===== config.mk =====
export PLATFORM = asap7
export DESIGN_NAME = mul_scheduler_flat
export DESIGN_NICKNAME = d
export VERILOG_FILES = /design/src/rtl/mul_scheduler_if.sv /design/src/rtl/mul_scheduler.sv /design/src/flat_wrapper.sv
export SDC_FILE = /design/constraint.sdc
export NUM_CORES = 1
export LEC_CHECK = 0
export BUFFER_PORTS_ARGS = -buffer_cell BUFx2_ASAP7_75t_R
export CAP_MARGIN = 20
export CORE_MARGIN = 1.5
export CORE_UTILIZATION = 54
export CORNER = TC
export CTS_CLUSTER_DIAMETER = 5
export DETAILED_ROUTE_END_ITERATION = 6
export PLACE_DENSITY = 0.94
export RECOVER_POWER = 100
export SYNTH_ARGS = -nofsm -noshare
export SYNTH_HDL_FRONTEND = slang
export SYNTH_SLANG_ARGS = --single-unit

===== constraint.sdc =====
# times in ps, capacitances in fF
create_clock -name clk -period 1330 [get_ports clk]
set_clock_uncertainty 10 [all_clocks]
set_input_delay 266 -clock clk [delete_from_list [all_inputs] [get_ports clk]]
set_output_delay 266 -clock clk [all_outputs]
set_load 10 [all_outputs]

===== src/rtl/mul_scheduler_if.sv =====
// mul_scheduler_if: handshake between the scheduler and the shared iterative multiplier.
// master = scheduler (start level, operands, sign mode); slave = multiplier (done, product).
interface mul_scheduler_if #(
  parameter int unsigned WIDTH = 32
);
  logic               mul_go;
  logic [WIDTH-1:0]   mul_a;
  logic [WIDTH-1:0]   mul_b;
  logic               mul_signed;
  logic               mul_done;
  logic [2*WIDTH-1:0] mul_result;

  modport master (
    output mul_go, mul_a, mul_b, mul_signed,
    input  mul_done, mul_result
  );

  modport slave (
    input  mul_go, mul_a, mul_b, mul_signed,
    output mul_done, mul_result
  );
endinterface


===== src/rtl/mul_scheduler.sv =====
// mul_scheduler: shares one iterative multiplier between the integer EX path (req0) and the FP multiply
// path (req1). Define MUL_SCHED_REUSE_EN to add a one-entry operand/product reuse cache.
module mul_scheduler #(
  parameter int unsigned WIDTH       = 32,
  parameter int unsigned TIMEOUT_CYC = 40,
  parameter int unsigned CNT_W       = 6
) (
  input  logic               clk,
  input  logic               reset,
  input  logic               req0,
  input  logic               req1,
  input  logic [WIDTH-1:0]   a0,
  input  logic [WIDTH-1:0]   b0,
  input  logic [WIDTH-1:0]   a1,
  input  logic [WIDTH-1:0]   b1,
  input  logic               sgn0,
  input  logic               sgn1,
  mul_scheduler_if.master    mulBus,
  output logic               stall0,
  output logic               stall1,
  output logic               done0,
  output logic               done1,
  output logic [2*WIDTH-1:0] result,
  output logic               busy,
  output logic               timeout_err
);

  localparam int unsigned PROD_W = 2 * WIDTH;

  typedef enum logic [1:0] {IDLE, BUSY, DONE} stateT;

  typedef struct packed {
    logic [WIDTH-1:0] a;
    logic [WIDTH-1:0] b;
    logic             sgn;
  } opsT;

  stateT             state, stateNxt;
  logic              owner, ownerNxt;
  logic              lastOwner, lastOwnerNxt;
  opsT               ops, opsNxt, grantOps;
  logic              grant, ownerReq;
  logic [CNT_W-1:0]  cnt, cntNxt;
  logic [PROD_W-1:0] resultNxt;
  logic              timeoutErrNxt;
  logic              mulGo, mulGoNxt;
  logic              busyNxt, done0Nxt, done1Nxt;

`ifdef MUL_SCHED_REUSE_EN
  opsT               cacheOps, cacheOpsNxt;
  logic [PROD_W-1:0] cacheProd, cacheProdNxt;
  logic              cacheValid, cacheValidNxt;
`endif

  // State and all registered outputs
  always_ff @(posedge clk or posedge reset) begin
    if (reset) begin
      state       <= IDLE;
      owner       <= 1'b0;
      lastOwner   <= 1'b1;
      ops         <= '0;
      cnt         <= '0;
      result      <= '0;
      timeout_err <= 1'b0;
      mulGo       <= 1'b0;
      busy        <= 1'b0;
      done0       <= 1'b0;
      done1       <= 1'b0;
`ifdef MUL_SCHED_REUSE_EN
      cacheOps    <= '0;
      cacheProd   <= '0;
      cacheValid  <= 1'b0;
`endif
    end else begin
      state       <= stateNxt;
      owner       <= ownerNxt;
      lastOwner   <= lastOwnerNxt;
      ops         <= opsNxt;
      cnt         <= cntNxt;
      result      <= resultNxt;
      timeout_err <= timeoutErrNxt;
      mulGo       <= mulGoNxt;
      busy        <= busyNxt;
      done0       <= done0Nxt;
      done1       <= done1Nxt;
`ifdef MUL_SCHED_REUSE_EN
      cacheOps    <= cacheOpsNxt;
      cacheProd   <= cacheProdNxt;
      cacheValid  <= cacheValidNxt;
`endif
    end
  end

  // Arbitration, sequencing and next values of every register
  always_comb begin
    stateNxt      = state;
    ownerNxt      = owner;
    lastOwnerNxt  = lastOwner;
    opsNxt        = ops;
    cntNxt        = cnt;
    resultNxt     = result;
    timeoutErrNxt = timeout_err;
    mulGoNxt      = 1'b0;
    busyNxt       = 1'b0;
    done0Nxt      = 1'b0;
    done1Nxt      = 1'b0;
    grant         = 1'b0;
    grantOps      = '0;
    ownerReq      = 1'b0;
`ifdef MUL_SCHED_REUSE_EN
    cacheOpsNxt   = cacheOps;
    cacheProdNxt  = cacheProd;
    cacheValidNxt = cacheValid;
`endif

    // Round robin only matters under contention; a lone requester always wins
    if (req0 && req1) begin
      grant = ~lastOwner;
    end else begin
      grant = req1;
    end
    grantOps.a   = grant ? a1 : a0;
    grantOps.b   = grant ? b1 : b0;
    grantOps.sgn = grant ? sgn1 : sgn0;
    ownerReq     = owner ? req1 : req0;

    case (state)
      IDLE: begin
        if (req0 || req1) begin
          ownerNxt = grant;
          if (req0 && req1) begin
            lastOwnerNxt = grant;
          end
`ifdef MUL_SCHED_REUSE_EN
          if (cacheValid && (cacheOps == grantOps)) begin
            resultNxt = cacheProd;
            stateNxt  = DONE;
          end else begin
            opsNxt   = grantOps;
            cntNxt   = '0;
            stateNxt = BUSY;
          end
`else
          opsNxt   = grantOps;
          cntNxt   = '0;
          stateNxt = BUSY;
`endif
        end
      end

      BUSY: begin
        // Flush from the owner beats both mul_done and the timeout
        if (!ownerReq) begin
          stateNxt = IDLE;
`ifdef MUL_SCHED_REUSE_EN
          cacheValidNxt = 1'b0;
`endif
        end else if (mulBus.mul_done) begin
          resultNxt = mulBus.mul_result;
          stateNxt  = DONE;
`ifdef MUL_SCHED_REUSE_EN
          cacheOpsNxt   = ops;
          cacheProdNxt  = mulBus.mul_result;
          cacheValidNxt = 1'b1;
`endif
        end else if (cnt == CNT_W'(TIMEOUT_CYC - 1)) begin
          resultNxt     = '0;
          timeoutErrNxt = 1'b1;
          stateNxt      = DONE;
`ifdef MUL_SCHED_REUSE_EN
          cacheValidNxt = 1'b0;
`endif
        end else begin
          cntNxt = cnt + CNT_W'(1);
        end
      end

      DONE: begin
        stateNxt = IDLE;
      end

      default: begin
        stateNxt = IDLE;
      end
    endcase

    mulGoNxt = (stateNxt == BUSY);
    busyNxt  = (stateNxt != IDLE);
    done0Nxt = (stateNxt == DONE) && !ownerNxt;
    done1Nxt = (stateNxt == DONE) && ownerNxt;
  end

  assign mulBus.mul_go     = mulGo;
  assign mulBus.mul_a      = ops.a;
  assign mulBus.mul_b      = ops.b;
  assign mulBus.mul_signed = ops.sgn;

  // Each requester is released only in its own DONE cycle
  assign stall0 = req0 & ~((state == DONE) && !owner);
  assign stall1 = req1 & ~((state == DONE) && owner);

endmodule


===== src/flat_wrapper.sv =====
// flat-port wrapper written by rule: the top's interface ports become plain ports
module mul_scheduler_flat 
#(
  parameter int unsigned WIDTH       = 32,
  parameter int unsigned TIMEOUT_CYC = 40,
  parameter int unsigned CNT_W       = 6
)
  (clk, reset, req0, req1, a0, b0, a1, b1, sgn0, sgn1, stall0, stall1, done0, done1, result, busy, timeout_err, mulBus_mul_go, mulBus_mul_a, mulBus_mul_b, mulBus_mul_signed, mulBus_mul_done, mulBus_mul_result);
  mul_scheduler_if #(.WIDTH(WIDTH)) mulBus_i ();
  input  logic clk;
  input  logic reset;
  input  logic req0;
  input  logic req1;
  input  logic [WIDTH-1:0] a0;
  input  logic [WIDTH-1:0] b0;
  input  logic [WIDTH-1:0] a1;
  input  logic [WIDTH-1:0] b1;
  input  logic sgn0;
  input  logic sgn1;
  output logic stall0;
  output logic stall1;
  output logic done0;
  output logic done1;
  output logic [2*WIDTH-1:0] result;
  output logic busy;
  output logic timeout_err;
  output wire logic [$bits(mulBus_i.mul_go)-1:0] mulBus_mul_go;
  output wire logic [$bits(mulBus_i.mul_a)-1:0] mulBus_mul_a;
  output wire logic [$bits(mulBus_i.mul_b)-1:0] mulBus_mul_b;
  output wire logic [$bits(mulBus_i.mul_signed)-1:0] mulBus_mul_signed;
  input wire logic [$bits(mulBus_i.mul_done)-1:0] mulBus_mul_done;
  input wire logic [$bits(mulBus_i.mul_result)-1:0] mulBus_mul_result;
  assign mulBus_mul_go = mulBus_i.mul_go;
  assign mulBus_mul_a = mulBus_i.mul_a;
  assign mulBus_mul_b = mulBus_i.mul_b;
  assign mulBus_mul_signed = mulBus_i.mul_signed;
  assign mulBus_i.mul_done = mulBus_mul_done;
  assign mulBus_i.mul_result = mulBus_mul_result;
  mul_scheduler #(.WIDTH(WIDTH), .TIMEOUT_CYC(TIMEOUT_CYC), .CNT_W(CNT_W)) u_core (.clk(clk), .reset(reset), .req0(req0), .req1(req1), .a0(a0), .b0(b0), .a1(a1), .b1(b1), .sgn0(sgn0), .sgn1(sgn1), .mulBus(mulBus_i), .stall0(stall0), .stall1(stall1), .done0(done0), .done1(done1), .result(result), .busy(busy), .timeout_err(timeout_err));
endmodule

===== asap7_excerpts/config.mk =====
# Excerpt of asap7/config.mk
# A value set with ?= is a default, which the design's own settings replace.
export DONT_USE_CELLS          = *x1p*_ASAP7* *xp*_ASAP7*
export DONT_USE_CELLS          += SDF* ICG*
export IO_PLACER_H             ?= M4
export IO_PLACER_V             ?= M5
export PLACE_DENSITY ?= 0.60
export MIN_ROUTING_LAYER       ?= M2
export MIN_CLK_ROUTING_LAYER   ?= M4
export MAX_ROUTING_LAYER       ?= M7

===== asap7_excerpts/tech.lef =====
# Excerpt of asap7/lef/asap7_tech_1x_201209.lef
LAYER M2
  TYPE ROUTING ;
  DIRECTION HORIZONTAL ;
  WIDTH 0.018 ;
  PITCH 0.045 0.036 ;
END M2
LAYER M3
  TYPE ROUTING ;
  DIRECTION VERTICAL ;
  PITCH 0.036 ;
  WIDTH 0.018 ;
END M3
LAYER M4
  TYPE ROUTING ;
  DIRECTION HORIZONTAL ;
  PITCH 0.048 ;
  WIDTH 0.024 ;
END M4
LAYER M5
  TYPE ROUTING ;
  DIRECTION VERTICAL ;
  PITCH 0.048 ;
  WIDTH 0.024 ;
END M5
LAYER M6
  TYPE ROUTING ;
  DIRECTION HORIZONTAL ;
  PITCH 0.064 ;
  WIDTH 0.032 ;
END M6
LAYER M7
  TYPE ROUTING ;
  DIRECTION VERTICAL ;
  PITCH 0.064 ;
  WIDTH 0.032 ;
  TYPE ROUTING ;
  DIRECTION VERTICAL ;
END M7
# Excerpt of asap7/lef/asap7sc7p5t_28_R_1x_220121a.lef
SITE asap7sc7p5t
  CLASS CORE ;
  SIZE 0.054 BY 0.270 ;
END asap7sc7p5t

===== asap7_excerpts/setRC.tcl =====
# Excerpt of asap7/setRC.tcl
# kohm/um and fF/um, for estimates until the routed wires are extracted.
set_layer_rc -layer M2 -resistance 4.62311E-02 -capacitance 1.84542E-01
set_layer_rc -layer M3 -resistance 3.63251E-02 -capacitance 1.53955E-01
set_layer_rc -layer M4 -resistance 2.03083E-02 -capacitance 1.89434E-01
set_layer_rc -layer M5 -resistance 1.93005E-02 -capacitance 1.71593E-01
set_layer_rc -layer M6 -resistance 1.18619E-02 -capacitance 1.76146E-01
set_layer_rc -layer M7 -resistance 1.25311E-02 -capacitance 1.47030E-01
set_wire_rc -signal -resistance 3.23151E-02 -capacitance 1.73323E-01
set_wire_rc -clock -resistance 5.13971E-02 -capacitance 1.44549E-01

===== asap7_excerpts/cells.lib =====
/* An excerpt, not the whole library; the values are those that the flow read. It holds, for a
   selection of cell families, the type with the most instances after synthesis of run 1. It also
   covers part of the worst setup path after synthesis of run 1. Delay tables are given for some
   arcs of that path, cut to the rows and columns near its slews and loads. Of an arc's conditions,
   only those that set its delay on the path are kept. Units and nominal conditions, the same in
   each file, are given once. Everything else is left out. */
/* asap7/lib/NLDM/asap7sc7p5t_INVBUF_RVT_TT_nldm_220122.lib.gz */
library (asap7sc7p5t_INVBUF_RVT_TT_nldm_211120) {
  delay_model : table_lookup;
  capacitive_load_unit (1,ff);
  leakage_power_unit : "1pW";
  time_unit : "1ps";
  voltage_unit : "1V";
  input_threshold_pct_fall : 50;
  input_threshold_pct_rise : 50;
  nom_temperature : 25;
  nom_voltage : 0.7;
  output_threshold_pct_fall : 50;
  output_threshold_pct_rise : 50;
  slew_lower_threshold_pct_fall : 10;
  slew_lower_threshold_pct_rise : 10;
  slew_upper_threshold_pct_fall : 90;
  slew_upper_threshold_pct_rise : 90;
  operating_conditions (PVT_0P7V_25C) {
    process : 1;
    temperature : 25;
    voltage : 0.7;
  }
  cell (INVx1_ASAP7_75t_R) {
    area : 0.04374;
    leakage_power () {
      value : 51.1588;
    }
    pin (Y) {
      direction : output;
      function : "!A";
    }
    pin (A) {
      direction : input;
      capacitance : 0.619928;
    }
  }
}
/* asap7/lib/NLDM/asap7sc7p5t_OA_RVT_TT_nldm_211120.lib.gz */
library (asap7sc7p5t_OA_RVT_TT_nldm_211120) {
  lu_table_template (delay_template_7x7_x1) {
    variable_1 : input_net_transition;
    variable_2 : total_output_net_capacitance;
  }
  cell (OA21x2_ASAP7_75t_R) {
    area : 0.10206;
    pin (Y) {
      direction : output;
      function : "(A1 * B) + (A2 * B)";
      timing () {
        related_pin : "B";
        timing_sense : positive_unate;
        timing_type : combinational;
        when : "(A1 * !A2)";
        cell_rise (delay_template_7x7_x1) {
          index_1 ("5, 10, 20");
          index_2 ("5.76, 11.52, 23.04");
          values ( \
            "31.8497, 43.6419, 66.6094", \
            "33.0126, 44.8115, 67.7867", \
            "35.2839, 47.0827, 70.0692" \
          );
        }
      }
    }
    pin (A1) {
      direction : input;
      capacitance : 0.554684;
    }
    pin (A2) {
      direction : input;
      capacitance : 0.584891;
    }
    pin (B) {
      direction : input;
      capacitance : 0.572654;
    }
  }
}
/* asap7/lib/NLDM/asap7sc7p5t_SEQ_RVT_TT_nldm_220123.lib */
library (asap7sc7p5t_SEQ_RVT_TT_nldm_220123) {
  cell (DFFASRHQNx1_ASAP7_75t_R) {
    area : 0.37908;
    leakage_power () {
      value : 288.555;
    }
    pin (QN) {
      direction : output;
      function : "IQN";
    }
    pin (CLK) {
      direction : input;
      capacitance : 0.462899;
    }
    pin (D) {
      direction : input;
      capacitance : 0.561679;
    }
    pin (RESETN) {
      direction : input;
      capacitance : 0.73979;
    }
    pin (SETN) {
      direction : input;
      capacitance : 1.07945;
    }
    ff (IQN,IQNN) {
      clear : "!SETN";
      clocked_on : "CLK";
      next_state : "!D";
      preset : "!RESETN";
    }
  }
}
/* asap7/lib/NLDM/asap7sc7p5t_SIMPLE_RVT_TT_nldm_211120.lib.gz */
library (asap7sc7p5t_SIMPLE_RVT_TT_nldm_211120) {
  cell (NAND2x1_ASAP7_75t_R) {
    area : 0.08748;
    leakage_power () {
      value : 91.2355;
    }
    pin (Y) {
      direction : output;
      function : "(!A) + (!B)";
    }
    pin (A) {
      direction : input;
      capacitance : 0.990183;
    }
    pin (B) {
      direction : input;
      capacitance : 0.990331;
    }
  }
}

The excerpt's cells in the synthesized netlist of run 1 --
Cells by type:
- INVx1 | number 209, total area 9.142 um^2
- DFFASRHQNx1 | number 143, total area 54.208 um^2
- NAND2x1 | number 71, total area 6.211 um^2
- OA21x2 | number 5, total area 0.510 um^2
- other types (23) | number 287, total area 30.676 um^2
- all cells | number 715, total area 100.748 um^2

Worst setup path after synthesis of run 1, arc by arc --
Ideal clock, no wire load.
Launch: path type input-to-output, arrival at the input port 266.0 ps
Arcs:
- OA21x2 | timing arc B to Y, edges rise to rise, slew at the input 0.0 ps, fanout 1, load capacitance 10.00 fF, cell delay 39.4 ps
At the end point: arrival time 305.4 ps, data required time 1054.0 ps, slack 748.6 ps

==> summary by stage, run 1 <==
Status
The flow ran to the end, but the final reports show violations. The checks that failed: capacitance limit, slew limit.

Worst setup path
The critical path is of the primary input to async pin type. The most numerous cell type found on the critical path is BUFx2_ASAP7_75t_R. The critical path endpoint category is an async pin. The critical path goes through BUFx2 -> INVx1 -> BUFx2. Data on the critical path arrives at its endpoint at 770 ps. STA classifies the critical path startpoint as a primary input. In this run the worst path has a maximum fanout of 72. The data required time of the critical path is 1359 ps. The number of cells on the worst reg-to-reg path is 5. Among all stages on the critical path, the largest delay is contributed by INVx1_ASAP7_75t_R. On the worst path, the slowest cell contributes a delay of 237 ps.

Global route
For this run the aggregate overflow at the end of global routing stands at 0. The global-route wire length before repair is 4.083 mm. The via count of the first global-routing pass is 7,780.

The largest net degree at the start of global routing is 73. For this run, the total global-route usage over all layers was measured as 11.49%.

Logic synthesis
The number of different library cells used by synthesis comes to 27. In this run, synthesis produced a sequential element count of 143. The number of warnings printed during yosys synthesis is 1. Summing the sequential cell areas from Yosys gives 53.81% of the chip area. The post-synthesis area per instance is 0.1409 sq um. In this run the cell area of the synthesized design comes to 100.7 sq um.

The synthesized instance count is 715.

Flow run
The number of max-cap violations is 1.

Route
The detailed router placed 8,461 vias in this run. The wire length per cell is 2.106 microns. The first detailed-routing pass took 4 iterations. The wire length after detailed routing is 2.694 mm. The detailed router finished its first iteration with 282 violations. The detail route stage leaves a number of antenna-violating nets equal to 0. For this run, design rule violations remaining after detail routing come to 0. Using the TritonRoute via totals, the vias-per-cell ratio works out to 6.615.

Finish
The finished layout holds 1,279 standard cells, fillers aside. The number of antenna diodes is 0. The relative area change from synthesis to final layout is 35.63%. The post-route netlist has 38.68% of its cells at a drive strength greater than 1. The post-layout net count is 1,365. The number of fill cells in the layout is 843.

Die
During I/O placement, the number of pins put on the boundary was 335. The placeable core region is 183.7 sq um. The die covers 277.5 sq um. The chip width is 16.66 microns.

The overall die height is 16.66 microns. The initialized floorplan defines 50 standard-cell rows. For this configuration, the core starts out at a cell density of 54.84%.

Timing
The worst path uses 55.68% of the clock period. The final hold violation count is 0. Measured against its own limit, the worst slew margin works out to -97.92%. Setup repair after global routing left no endpoint under its margin.

Setup violations remaining at the end of the flow were counted as 0. The pin slew with the least headroom to its limit is approximately 630 ps. Summed over all failing endpoints, the final setup total negative slack is 0 ps. The worst hold slack after final layout is 47.16 ps. The count of final max-slew check failures came to 73. Setup slack closes at approximately 590 ps.

The time the worst path needs with I/O delays and setup is around 740 ps. The highest clock rate is 1.350 GHz.

Placement
The cell total after placement is 1,247. The count of buffers added on input and output ports is about 330. Detailed placement finished with a half-perimeter wire length of 2.097 mm. The worst slack at placement is 701.3 ps. Routability-driven placement finished with a final weighted congestion of around 0.56.

Clocking
The CTS tree is built. No sink is reached through more buffers than the 2 on the longest clock path. CTS built an H-tree with a depth of 4. The cell sitting at the root of the clock tree is a BUFx4_ASAP7_75t_R. In this run, post-CTS hold repair placed 0 buffers. The source-to-sink clock delay at the later pin of the worst-skew pair is 83 ps.

Clock-pin slew was measured on the worst setup and hold paths at 16 ps. In this run, post-CTS repair resized a total of 0 instances. The setup fix buffers added after clock tree synthesis is 0. The number of sinks driven by the clock tree is 143. Buffers inserted during clock tree synthesis total 17.

Pwr
Summed over all cells, the static leakage comes to 87.48 nW. After layout, the design draws a total of 0.8400 mW. IR analysis of the VDD net gives a maximum drop of 0.001537 V. Power spread over the standard cell area amounts to between 6000 and 7000 nW/um^2.

Hold path
Counting instances, the worst hold path has a depth of 1. The classification of the worst-slack hold path is register to register.
## final timing paths
kind,startpoint,endpoint,slack [ps]
worst max-delay path,reset,u_core.lastOwner$_DFFE_PP1P_,589
worst min-delay path,u_core.mulBus.mul_a[1]$_DFFE_PP0P_,u_core.mulBus.mul_a[1]$_DFFE_PP0P_,47
worst max register to register,u_core.lastOwner$_DFFE_PP1P_,u_core.mulBus.mul_a[8]$_DFFE_PP0P_,875
worst min register to register,u_core.mulBus.mul_a[1]$_DFFE_PP0P_,u_core.mulBus.mul_a[1]$_DFFE_PP0P_,47
max in group clk,req0,stall0,702
min in group asynchronous,reset,u_core.result[21]$_DFFE_PP0P_,326
## cell type report
type | count | area, sq um | share of cell area (%)
clock buffers | 22 | 4.228 | 3.094
clock inverters | 10 | 1.108 | 0.8109
inverters | 210 | 9.185 | 6.722
multi-input cells | 311 | 33.58 | 24.57
flip-flops and latches | 143 | 54.21 | 39.67
well taps | 100 | 2.916 | 2.134
tie cells | 143 | 6.255 | 4.577
repair buffers | 340 | 25.17 | 18.42
## through the flow
stage	utilization, %	instance area [sq um]
6_report	74.38	136.6
5_1_grt	74.38	136.6
4_1_cts	74.44	136.8
3_5_place_dp	71.54	131.4
3_3_place_gp	71.30	131.0
2_1_floorplan	-	107.0
## logic make-up (layout without fill, tap and decap cells)
group           after synthesis  after routing  synth area share (%)
buf+inv                     260            582                 12.82
compound gates              212            212                 24.41
flops                       143            143                 53.81
simple gates                 98             98                 8.755
other cells                   1            143               0.04342
xor+xnor                      1              1                0.1592
## synthesized netlist by cell type
cell / count / area, sq um
AO21x1_ASAP7_75t_R: 4 / 0.3499
OR3x2_ASAP7_75t_R: 1 / 0.1021
AND2x2_ASAP7_75t_R: 7 / 0.6124
INVx2_ASAP7_75t_R: 1 / 0.05832
AOI22x1_ASAP7_75t_R: 1 / 0.1458
NAND2x1_ASAP7_75t_R: 71 / 6.211
OR4x1_ASAP7_75t_R: 1 / 0.1021
DFFASRHQNx1_ASAP7_75t_R: 143 / 54.21
XNOR2x2_ASAP7_75t_R: 1 / 0.1604
NOR3x1_ASAP7_75t_R: 1 / 0.1604
OAI21x1_ASAP7_75t_R: 3 / 0.3499
AND3x1_ASAP7_75t_R: 5 / 0.4374
OR2x2_ASAP7_75t_R: 3 / 0.2624
INVx1_ASAP7_75t_R: 209 / 9.142
AND2x4_ASAP7_75t_R: 1 / 0.1458
NOR2x1_ASAP7_75t_R: 2 / 0.1750
OA21x2_ASAP7_75t_R: 5 / 0.5103
AO32x1_ASAP7_75t_R: 65 / 7.582
TIEHIx1_ASAP7_75t_R: 1 / 0.04374
AOI21x1_ASAP7_75t_R: 68 / 7.932
AND4x1_ASAP7_75t_R: 1 / 0.1021
NAND3x1_ASAP7_75t_R: 1 / 0.1604
BUFx6f_ASAP7_75t_R: 1 / 0.1458
BUFx2_ASAP7_75t_R: 49 / 3.572
OA211x2_ASAP7_75t_R: 65 / 7.582
OR3x1_ASAP7_75t_R: 4 / 0.3499
OA22x2_ASAP7_75t_R: 1 / 0.1458
## cell usage in the layout (no fill, tap or decap), types with 2 or more instances in the layout
cell and instances:
BUFx2_ASAP7_75t_R 339, OAI21x1_ASAP7_75t_R 3, INVx3_ASAP7_75t_R 4, BUFx10_ASAP7_75t_R 19
AND3x1_ASAP7_75t_R 5, AND2x2_ASAP7_75t_R 7, AO21x1_ASAP7_75t_R 4, OA21x2_ASAP7_75t_R 5
AOI21x1_ASAP7_75t_R 68, NAND2x1_ASAP7_75t_R 71, DFFASRHQNx1_ASAP7_75t_R 143, OA211x2_ASAP7_75t_R 65
NOR2x1_ASAP7_75t_R 2, TIEHIx1_ASAP7_75t_R 143, INVx5_ASAP7_75t_R 2, OR3x1_ASAP7_75t_R 4
INVx1_ASAP7_75t_R 210, OR2x2_ASAP7_75t_R 3, AO32x1_ASAP7_75t_R 65, INVx4_ASAP7_75t_R 2
## sequential cells by signal (all words and copies together) (netlist names)
register and cells:
u_core.lastOwner 1, u_core.mulBus.mul_signed 1, u_core.cnt 6, u_core.state 2, u_core.mulBus.mul_b 32, u_core.timeout_err 1, u_core.owner 1, u_core.mulBus.mul_a 32
u_core.busy 1, u_core.done1 1, u_core.result 64, u_core.done0 1
## metal layers
| metal | wire (microns) | global-route usage, % | up-vias |
|---|---|---|---|
| M4 | 548 | 8.765 | 183 |
| M2 | 784 | 22.90 | 4312 |
| M6 | 0 | 0 | 0 |
| M3 | 1170 | 20.20 | 887 |
| M7 | 0 | 0 | - |
| M1 | - | - | 3079 |
| M5 | 191 | 5.555 | 0 |
## worst max-delay path, delay by kind of cell
kind | cells | cell delay, ps
buffers and inverters | 3 | 457
## report_power, final
| part | internal (mW) | total [mW] | switching [mW] |
|---|---|---|---|
| Sequential | 0.211 | 0.248 | 0.0368 |
| Combinational | 0.133 | 0.470 | 0.337 |
| Clock | 0.0688 | 0.121 | 0.0525 |
No activity file was read; power rests on OpenSTA's default activity.
==> inputs of run 2 (changes only) <==
--- a/config.mk
+++ b/config.mk
@@ -5,14 +5,15 @@
 export SDC_FILE = /design/constraint.sdc
 export NUM_CORES = 1
 export LEC_CHECK = 0
+export ABC_AREA = 1
 export BUFFER_PORTS_ARGS = -buffer_cell BUFx2_ASAP7_75t_R
 export CAP_MARGIN = 20
 export CORE_MARGIN = 1.5
-export CORE_UTILIZATION = 54
+export CORE_UTILIZATION = 51
 export CORNER = TC
 export CTS_CLUSTER_DIAMETER = 5
 export DETAILED_ROUTE_END_ITERATION = 6
-export PLACE_DENSITY = 0.94
+export PLACE_DENSITY = 0.89
 export RECOVER_POWER = 100
 export SYNTH_ARGS = -nofsm -noshare
 export SYNTH_HDL_FRONTEND = slang
==> constraint.sdc (replaced) <==
# times in ps, capacitances in fF
create_clock -name clk -period 730 [get_ports clk]
set_clock_uncertainty 10 [all_clocks]
set_input_delay 146 -clock clk [delete_from_list [all_inputs] [get_ports clk]]
set_output_delay 146 -clock clk [all_outputs]
set_load 10 [all_outputs]
==> run 2 against run 1 <==
Against the previous run:
- the run ends with slew limit unresolved
- combinational power grew 100%
- register-to-register slack lost 670 ps
- hold slack lost 2.2 ps
- critical path type is now register to register
- largest power group unchanged
==> summary by stage, run 2 <==
Finish
The flip-flop count of the largest register, all copies and words added is 64 (unchanged). The number of fill cells in the layout came to 1,028 (+22%). The number of antenna diodes was 0 (unchanged). From synthesis to final layout, the design area changed by 31.32%. The share of final-layout standard cells stronger than drive strength 1 was 32.83% (-5.8 points). The register name with the most flops is u_core.result. Leaving out fill and tap cells, the most frequent cell in the layout is BUFx2_ASAP7_75t_R. The top cell types in the final layout, fill and taps aside, are 341 x BUFx2_ASAP7_75t_R, 146 x INVx1_ASAP7_75t_R, 143 x DFFASRHQNx1_ASAP7_75t_R, 143 x TIEHIx1_ASAP7_75t_R, 141 x NAND2x1_ASAP7_75t_R. The post-layout net count was 1,374 (+0.66%).

Worst setup path
The signal on the critical path passes through NAND2x1 -> AO21x1 -> BUFx2 -> AOI21x1 -> AOI22x1. The data required time of the critical path is 776 ps (-584 ps). The worst setup path is of the register to register kind.

The cell count along the critical path is 5 (+2). The startpoint class of the critical path is a register. The slowest cell on the critical path is AO21x1_ASAP7_75t_R. The cell family contributing the most delay on the critical path is compound AO/OA/AOI/OAI gates. The critical path endpoint category is a register. The combined buffer and inverter count along the critical path is 1 (-2).

The critical path's largest stage delay is 145 ps (-92 ps). The largest fanout of any net on the critical path is 39 (-46%). In this run the critical register-to-register path is launched from u_core.state[0]$_DFF_PP0_. The arrival time of the worst setup path is 572 ps (-198 ps). The worst register-to-register path ends at u_core.mulBus.mul_b[13]$_DFFE_PP0P_. The slack of the worst reg-to-reg path is 203 ps (-671 ps).

The worst reg-to-reg path cell count is 5 (unchanged).

Pwr
The part of the total power dissipated in the clock network is 13.3% (-1.2 points). The power per cell area is 11,440 nW/um^2 (+86%). The switching part of the total was 53.49% (+2.7 points). The highest ir drop seen on vdd is 0.004196 V (+170%). The static power due to leakage is 90.81 nW (+3.8%). The switching component of the power was 0.8796 mW (+110%).

The part of the power in registers was 29.5% (about the same). The total design power was 1.645 mW (+96%). The share of power burned in combinational logic is 57.2% (+1.2 points). The internal portion of total power is 0.7648 mW (+85%).

Logic synthesis
For this run, the leading register cell type out of synthesis is DFFASRHQNx1_ASAP7_75t_R. The post-synthesis area per instance was 0.1514 sq um (+7.5%). In the post-synthesis netlist, the cell with the most instances is INVx1_ASAP7_75t_R. The synthesized flop and latch total was 143 (unchanged).

The xor and xnor area share after synthesis is 0.1465% (-0.013 points). The post-synth design cell area is 109.5 sq um (+8.7%). The share of flip-flops with an asynchronous set or reset is 100.0% (unchanged). By area the synthesized netlist is led by DFFASRHQNx1_ASAP7_75t_R 50%, NAND2x1_ASAP7_75t_R 11%, AOI22x1_ASAP7_75t_R 8.7%, OAI22x1_ASAP7_75t_R 8.7%, AOI21x1_ASAP7_75t_R 7.2%. The unique cell type count in the Yosys netlist is 28 (+3.7%). The largest area contributor in the netlist is DFFASRHQNx1_ASAP7_75t_R.

The sequential cell area fraction in the yosys report was 49.51% (-4.3 points). The number of warnings printed during yosys synthesis is 1 (unchanged). The synthesized instance count is 723 (+1.1%).

Counting instances in the post-synthesis netlist gives the leading cell types as 147 x INVx1_ASAP7_75t_R, 143 x DFFASRHQNx1_ASAP7_75t_R, 141 x NAND2x1_ASAP7_75t_R. The compound-gate portion of the synthesized area was 25.82% (+1.4 points). The area share of the largest cell type after synthesis is 49.51% (-4.3 points).

After synthesis, the largest family of logic cells by area is compound AO/OA/AOI/OAI gates. The synthesized-area fraction occupied by adder cells is 0% (unchanged). The area share of and/or/nand/nor cells after synthesis was 13.74% (+5.0 points).

Clocking
The worst-case clock buffer depth is 2 (unchanged). The H-tree level count is 4 (unchanged). The hold buffer count at CTS came to 0 (unchanged). The post-cts resize count was 0 (unchanged).

The setup fix buffers added after clock tree synthesis is 0 (unchanged). The CTS tree is built. The root buffer cell chosen for the clock tree is BUFx4_ASAP7_75t_R. The number of sinks driven by the clock tree is 143 (unchanged). The clock slew seen by the registers of the worst setup and hold paths is 17 ps (about the same). The source-to-sink clock delay at the later pin of the worst-skew pair is 84 ps (about the same).

The total CTS buffers was 17 (unchanged).

Timing
After layout, the worst path uses roughly 72% of the clock period. The worst hold slack after final layout was 44.92 ps (-2.232 ps). The final hold violation count was 0 (unchanged).

Setup repair after global routing left no endpoint under its margin. The final setup slack of the worst path is 203.4 ps (-386.0 ps). The number of endpoints failing setup at the final stage is 0 (unchanged).

Counting I/O delays and the setup requirement, the final critical path takes 526.6 ps. The pin slew with the least headroom to its limit was 321.1 ps (-312.2 ps). Timing would allow up to 1.899 GHz. The total negative slack for setup checks is 0 ps (unchanged). The worst-case headroom to the max-slew limit was -0.3439% (+98 points). The count of final max-slew check failures was 19 (-74%).

Route
The count of routing violations after the opening detailed-route iteration is 181 (-36%). The total number of vias was 8,500 (+0.46%). The post-route DRC violation count came to 0 (unchanged).

The number of nets still failing antenna checks after routing is 0 (unchanged). The detailed-routing iteration count for the pre-antenna-repair pass is 4 (unchanged). The detail-routed via count per cell was 6.569 (-0.70%). The wire length after detailed routing is 2.778 mm (+3.1%). The wire length per cell is 2.147 microns (+1.9%).

Flow run
The number of max-cap violations is 0 (-1).

Die
The count of standard-cell rows is 53 (+6.0%). The top-level port count was 335 (unchanged). The overall die area came to 311.6 sq um (+12%). The initial standard-cell utilization of the core came to 52.29% (-2.6 points).

The overall die height came to 17.65 microns (+6.0%). The chip width was 17.65 microns (+6.0%). The placeable core region is 209.4 sq um (+14%).

Hold path
The worst hold path endpoint is u_core.result[20]$_DFFE_PP0P_. In this run the most critical hold path is launched from u_core.result[20]$_DFFE_PP0P_. The min-delay analysis places its worst path in the category register to register. The depth of the worst hold-timing path is 1 (unchanged).

Global route
The global router's overall resource usage is 10.49% (-1.0 points). The largest net degree at the start of global routing is 101 (+38%). The total congestion overflow was 0 (unchanged). The via count of the first global-routing pass is 7,787 (+0.090%). The global-route wire length before repair came to 4.114 mm (+0.76%).

Placement
The post-DP HPWL came to 2.159 mm (+2.9%). The worst slack at placement is 258.3 ps (-443.0 ps). The global placer's final weighted congestion is 0.5619 (+0.45%). The count of input and output buffers was 334 (unchanged).

Status
The checks that failed: slew limit. The run finished, with violations left.
## run 2: cell count changes in the layout (fill, tap and decap cells not counted), sizes merged, moves of 57 or more
cell,before,now
AO32,65,0
AOI22,1,65
INV,219,162
NAND2,71,144
OA211,65,0
OAI22,0,65
## run 2: cell type report
| cell class | instances | area (sq um) | area share (%) |
|---|---|---|---|
| Tie cell | 143 | 6.255 | 4.350 |
| Clock buffer | 22 | 4.097 | 2.849 |
| Multi-Input combinational cell | 376 | 43.30 | 30.12 |
| Clock inverter | 10 | 0.9477 | 0.6591 |
| Tap cell | 106 | 3.091 | 2.150 |
| Inverter | 152 | 6.794 | 4.725 |
| Sequential cell | 143 | 54.21 | 37.70 |
| Timing Repair Buffer | 342 | 25.09 | 17.45 |
## run 2: how the worst max path moves through the flow
stage          slack, ps                       from                                   to
6_report             203  u_core.state[0]$_DFF_PP0_  u_core.mulBus.mul_b[13]$_DFFE_PP0P_
5_1_grt              193  u_core.state[0]$_DFF_PP0_  u_core.mulBus.mul_b[10]$_DFFE_PP0P_
4_1_cts              310  u_core.state[0]$_DFF_PP0_                               stall1
3_3_place_gp         258                       req0  u_core.mulBus.mul_a[10]$_DFFE_PP0P_
3_5_place_dp         258                       req0  u_core.mulBus.mul_a[28]$_DFFE_PP0P_
2_1_floorplan         30                      reset         u_core.lastOwner$_DFFE_PP1P_
## run 2: worst reg2reg max path: stages, from the launching register on
cell	delay (ps)
DFFASRHQNx1_ASAP7_75t_R	80
NAND2x1_ASAP7_75t_R	32
AO21x1_ASAP7_75t_R	145
BUFx2_ASAP7_75t_R	151
AOI21x1_ASAP7_75t_R	56
AOI22x1_ASAP7_75t_R	24
## run 2: logic make-up (layout without fill, tap and decap cells)
kind of cell / count (synthesis) / count (layout)
simple gates: 164 / 164
other cells: 1 / 143
compound gates: 211 / 211
flops: 143 / 143
buf+inv: 203 / 526
xor+xnor: 1 / 1
## run 2: metrics by stage
stage | utilization [%] | instances | area [sq um]
floorplan | - | 865 | 115.7
global placement | 66.39 | 1262 | 139.0
detailed placement | 66.39 | 1262 | 139.0
CTS | 68.80 | 1294 | 144.1
global route | 68.66 | 1294 | 143.8
finish | 68.66 | 1294 | 143.8
## run 2: routing by layer
metal,up-vias,GRT usage [%],wire length (microns)
M4,167,7.856,569
M1,3089,-,-
M3,760,17.64,1153
M6,0,0,0
M5,0,4.162,181
M7,-,0,0
M2,4484,22.96,874
## run 2: power by group through the flow
stage | clock network [mW] | registers (mW) | logic, mW
6_report | 0.219 | 0.485 | 0.941
5_1_grt | 0.227 | 0.491 | 0.970
4_1_cts | 0.221 | 0.484 | 0.937
3_5_place_dp | 0 | 0.489 | 0.937
3_3_place_gp | 0 | 0.487 | 0.929
2_1_floorplan | 0 | 0.479 | 0.774
==> inputs of run 3 (changes only) <==
==> constraint.sdc (replaced) <==
# times in ps, capacitances in fF
create_clock -name clk -period 505 [get_ports clk]
set_clock_uncertainty 10 [all_clocks]
set_input_delay 101 -clock clk [delete_from_list [all_inputs] [get_ports clk]]
set_output_delay 101 -clock clk [all_outputs]
set_load 10 [all_outputs]
==> run 3 against run 2 <==
Against the previous run:
- clock power grew 45%
- die area did not move
- design area grew 0.37%
- the run now ends clean
- final cell count grew 0.23%
- register-to-register slack got worse by 110 ps
- routed wire length decreased by 1.1%
- fmax up 27%
- clock-buffer cell count is the same
- largest power group unchanged
- global-route usage is 0.063 points higher
- via count is 2.0% lower
- hold slack lost 16 ps
- power up 45%
==> summary by stage, run 3 (same netlist as run 2, synthesis figures left out) <==
Pwr
The total design power is 2.383 mW (+45%). The switching component of the power is 1.273 mW (+45%). The static power due to leakage is 91.63 nW (+0.91%).

The part of the total power dissipated in the clock network is 13.3% (about the same). The share of power burned in combinational logic was 57.4% (+0.2 points). The power per cell area is 16,510 nW/um^2 (+44%). The internal portion of total power was 1.109 mW (+45%).

The switching part of the total was 53.45% (about the same). The highest ir drop seen on vdd came to 0.005386 V (+28%). The part of the power in registers is 29.3% (-0.2 points).

Global route
The via count of the first global-routing pass came to 7,776 (-0.14%). The total congestion overflow is 0 (unchanged). The largest net degree at the start of global routing is 132 (+31%). The global router's overall resource usage is 10.56% (+0.063 points). The global-route wire length before repair is 4.176 mm (+1.5%).

Finish
The number of fill cells in the layout is 1,038 (+0.97%). The utilization of the core after routing came to 68.92% (+0.26 points). The count of non-filler cells in the finished layout is 1,297 (+0.23%).

The area of all placed cells without fillers is 144.3 sq um (+0.37%). The share of final-layout standard cells stronger than drive strength 1 is 33.17% (+0.34 points). From synthesis to final layout, the design area changed by 31.81%.

Leaving out fill and tap cells, the most frequent cell in the layout is BUFx2_ASAP7_75t_R. The register with the most flip-flops in the final layout is u_core.result. The number of antenna diodes is 0 (unchanged). The flip-flop count of the largest register, all copies and words added came to 64 (unchanged). The post-layout net count was 1,377 (+0.22%).

In the layout the commonest cells are 340 x BUFx2_ASAP7_75t_R, 144 x INVx1_ASAP7_75t_R, 143 x DFFASRHQNx1_ASAP7_75t_R, 143 x TIEHIx1_ASAP7_75t_R, 141 x NAND2x1_ASAP7_75t_R.

Clocking
The total CTS buffers is 17 (unchanged). The number of sinks driven by the clock tree is 143 (unchanged). The H-tree level count is 4 (unchanged). The clock slew seen by the registers of the worst setup and hold paths is 17 ps (about the same). The tree is rooted in a BUFx4_ASAP7_75t_R. The setup fix buffers added after clock tree synthesis was 0 (unchanged). The worst-case clock buffer depth is 2 (unchanged). The source-to-sink clock delay at the later pin of the worst-skew pair is 84 ps (about the same). The hold buffer count at CTS came to 0 (unchanged). The post-cts resize count is 0 (unchanged).

TritonCTS built the clock tree.

Placement
The placed standard-cell area is 139.6 sq um (+0.38%). The global placer's final weighted congestion is 0.5594 (-0.44%). The count of input and output buffers was 334 (unchanged). The cell total after placement is 1,264 (+0.16%). The post-DP HPWL is 2.148 mm (-0.48%).

Worst setup path
The endpoint of the worst register-to-register path is u_core.result[22]$_DFFE_PP0P_. The arrival time of the worst setup path is 476 ps (-96 ps). STA classifies the critical path endpoint as a register. The startpoint of the worst register-to-register path is u_core.owner$_DFF_PP0_. The worst setup path category is register to register. The largest fanout of any net on the critical path is 32 (-18%). The launching element of the worst setup path is u_core.owner$_DFF_PP0_. The startpoint class of the critical path is a register. The signal on the critical path passes through INVx1 -> NAND2x1 -> AND3x1 -> INVx3 -> NOR2x1 -> BUFx2 -> OAI22x1. The data required time of the critical path was 567 ps (-209 ps). For this design, the slowest cell found on the critical path is BUFx2_ASAP7_75t_R. The slack of the worst reg-to-reg path is 91 ps (-113 ps). The capture point of the worst path is u_core.result[22]$_DFFE_PP0P_. The worst reg-to-reg path cell count is 7 (+2). The critical path's largest stage delay came to 106 ps (-39 ps).

Timing
The highest clock rate is 2.414 GHz (+27%). Setup repair after global routing left no endpoint under its margin. The number of endpoints failing setup at the final stage came to 0 (unchanged). The final hold violation count is 0 (unchanged). The worst-case headroom to the max-slew limit is 12.37% (+13 points). The time the worst path needs with I/O delays and setup is 414.2 ps (-112.4 ps). The count of final max-slew check failures is 0 (-19). The ratio of final minimum period to clock period was 82.02% (+9.9 points). The total negative slack for setup checks is 0 ps (unchanged). The pin slew with the least headroom to its limit was 280.4 ps (-40.69 ps).

Route
The wire length after detailed routing is 2.748 mm (-1.1%). The count of routing violations after the opening detailed-route iteration came to 201 (+11%). The wire length per cell was 2.119 microns (-1.3%).

The detailed-routing iteration count for the pre-antenna-repair pass came to 4 (unchanged). The total number of vias came to 8,332 (-2.0%). The number of nets still failing antenna checks after routing is 0 (unchanged). The detail-routed via count per cell is 6.424 (-2.2%). The post-route DRC violation count is 0 (unchanged).

Die
The top-level port count is 335 (unchanged). The count of standard-cell rows is 53 (unchanged). The placeable core region is 209.4 sq um (unchanged).

The overall die height came to 17.65 microns (unchanged). The overall die area was 311.6 sq um (unchanged). The initial standard-cell utilization of the core is 52.29% (unchanged). The chip width is 17.65 microns (unchanged).

Flow run
The number of max-cap violations is 0 (unchanged).

Status
The flow ran to the end, and the final reports show no timing, DRC or antenna violations.

Hold path
The worst hold path belongs to the class primary input to register.
==> run 3: cell count changes in the layout (fill, tap and decap cells not counted), sizes merged <==
| cell | previous run | this run |
|---|---|---|
| BUF | 364 | 367 |
==> run 3: how the worst min path moves through the flow <==
stage	startpoint	endpoint	cells past startpoint
floorplan	u_core.result[59]$_DFFE_PP0P_	u_core.result[59]$_DFFE_PP0P_	1
global placement	u_core.result[14]$_DFFE_PP0P_	u_core.result[14]$_DFFE_PP0P_	1
detailed placement	u_core.result[14]$_DFFE_PP0P_	u_core.result[14]$_DFFE_PP0P_	1
CTS	mulBus_mul_result[52]	u_core.result[52]$_DFFE_PP0P_	3
global route	mulBus_mul_result[26]	u_core.result[26]$_DFFE_PP0P_	3
finish	mulBus_mul_result[31]	u_core.result[31]$_DFFE_PP0P_	3
==> run 3: power by group through the flow <==
stage	Sequential [mW]	Clock, mW	Combinational, mW
after global routing	0.709	0.329	1.41
after global placement	0.703	0	1.35
after CTS	0.699	0.319	1.37
final	0.699	0.317	1.37
after detailed placement	0.705	0	1.36
after floorplan	0.691	0	1.12
==> run 3: cell type report <==
class | instances | area [sq um] | share of cell area, %
clock buffers | 22 | 4.097 | 2.839
clock inverters | 10 | 0.9477 | 0.6566
inverters | 152 | 6.823 | 4.728
multi-input cells | 376 | 43.30 | 30.00
flip-flops and latches | 143 | 54.21 | 37.56
well taps | 106 | 3.091 | 2.142
tie cells | 143 | 6.255 | 4.334
repair buffers | 345 | 25.60 | 17.74
==> run 3: metrics by stage <==
| step | setup WS [ps] | hold WS (ps) |
|---|---|---|
| 2_1_floorplan | 121.0 | 43.99 |
| 3_3_place_gp | 114.7 | 45.28 |
| 3_5_place_dp | 112.5 | 45.52 |
| 4_1_cts | 134.9 | 27.80 |
| 5_1_grt | 71.12 | 24.60 |
| 6_report | 90.82 | 28.85 |
==> run 3: layer usage <==
metal  wire length, microns  share of wire [%]  GRT usage (%)
M4                      546                 20          7.755
M2                      871                 32          22.74
M3                     1153                 42          18.35
M5                      176                6.4          3.939
M7                        0                  0              0
M6                        0                  0              0
==> run 3: worst max-delay path: cells and delay by family, from the launching register on <==
kind	cells	cell delay (ps)
buffers and inverters	3	144
AND/OR/NAND/NOR	3	125
flip-flops	1	75
AO/OA/AOI/OAI	1	34
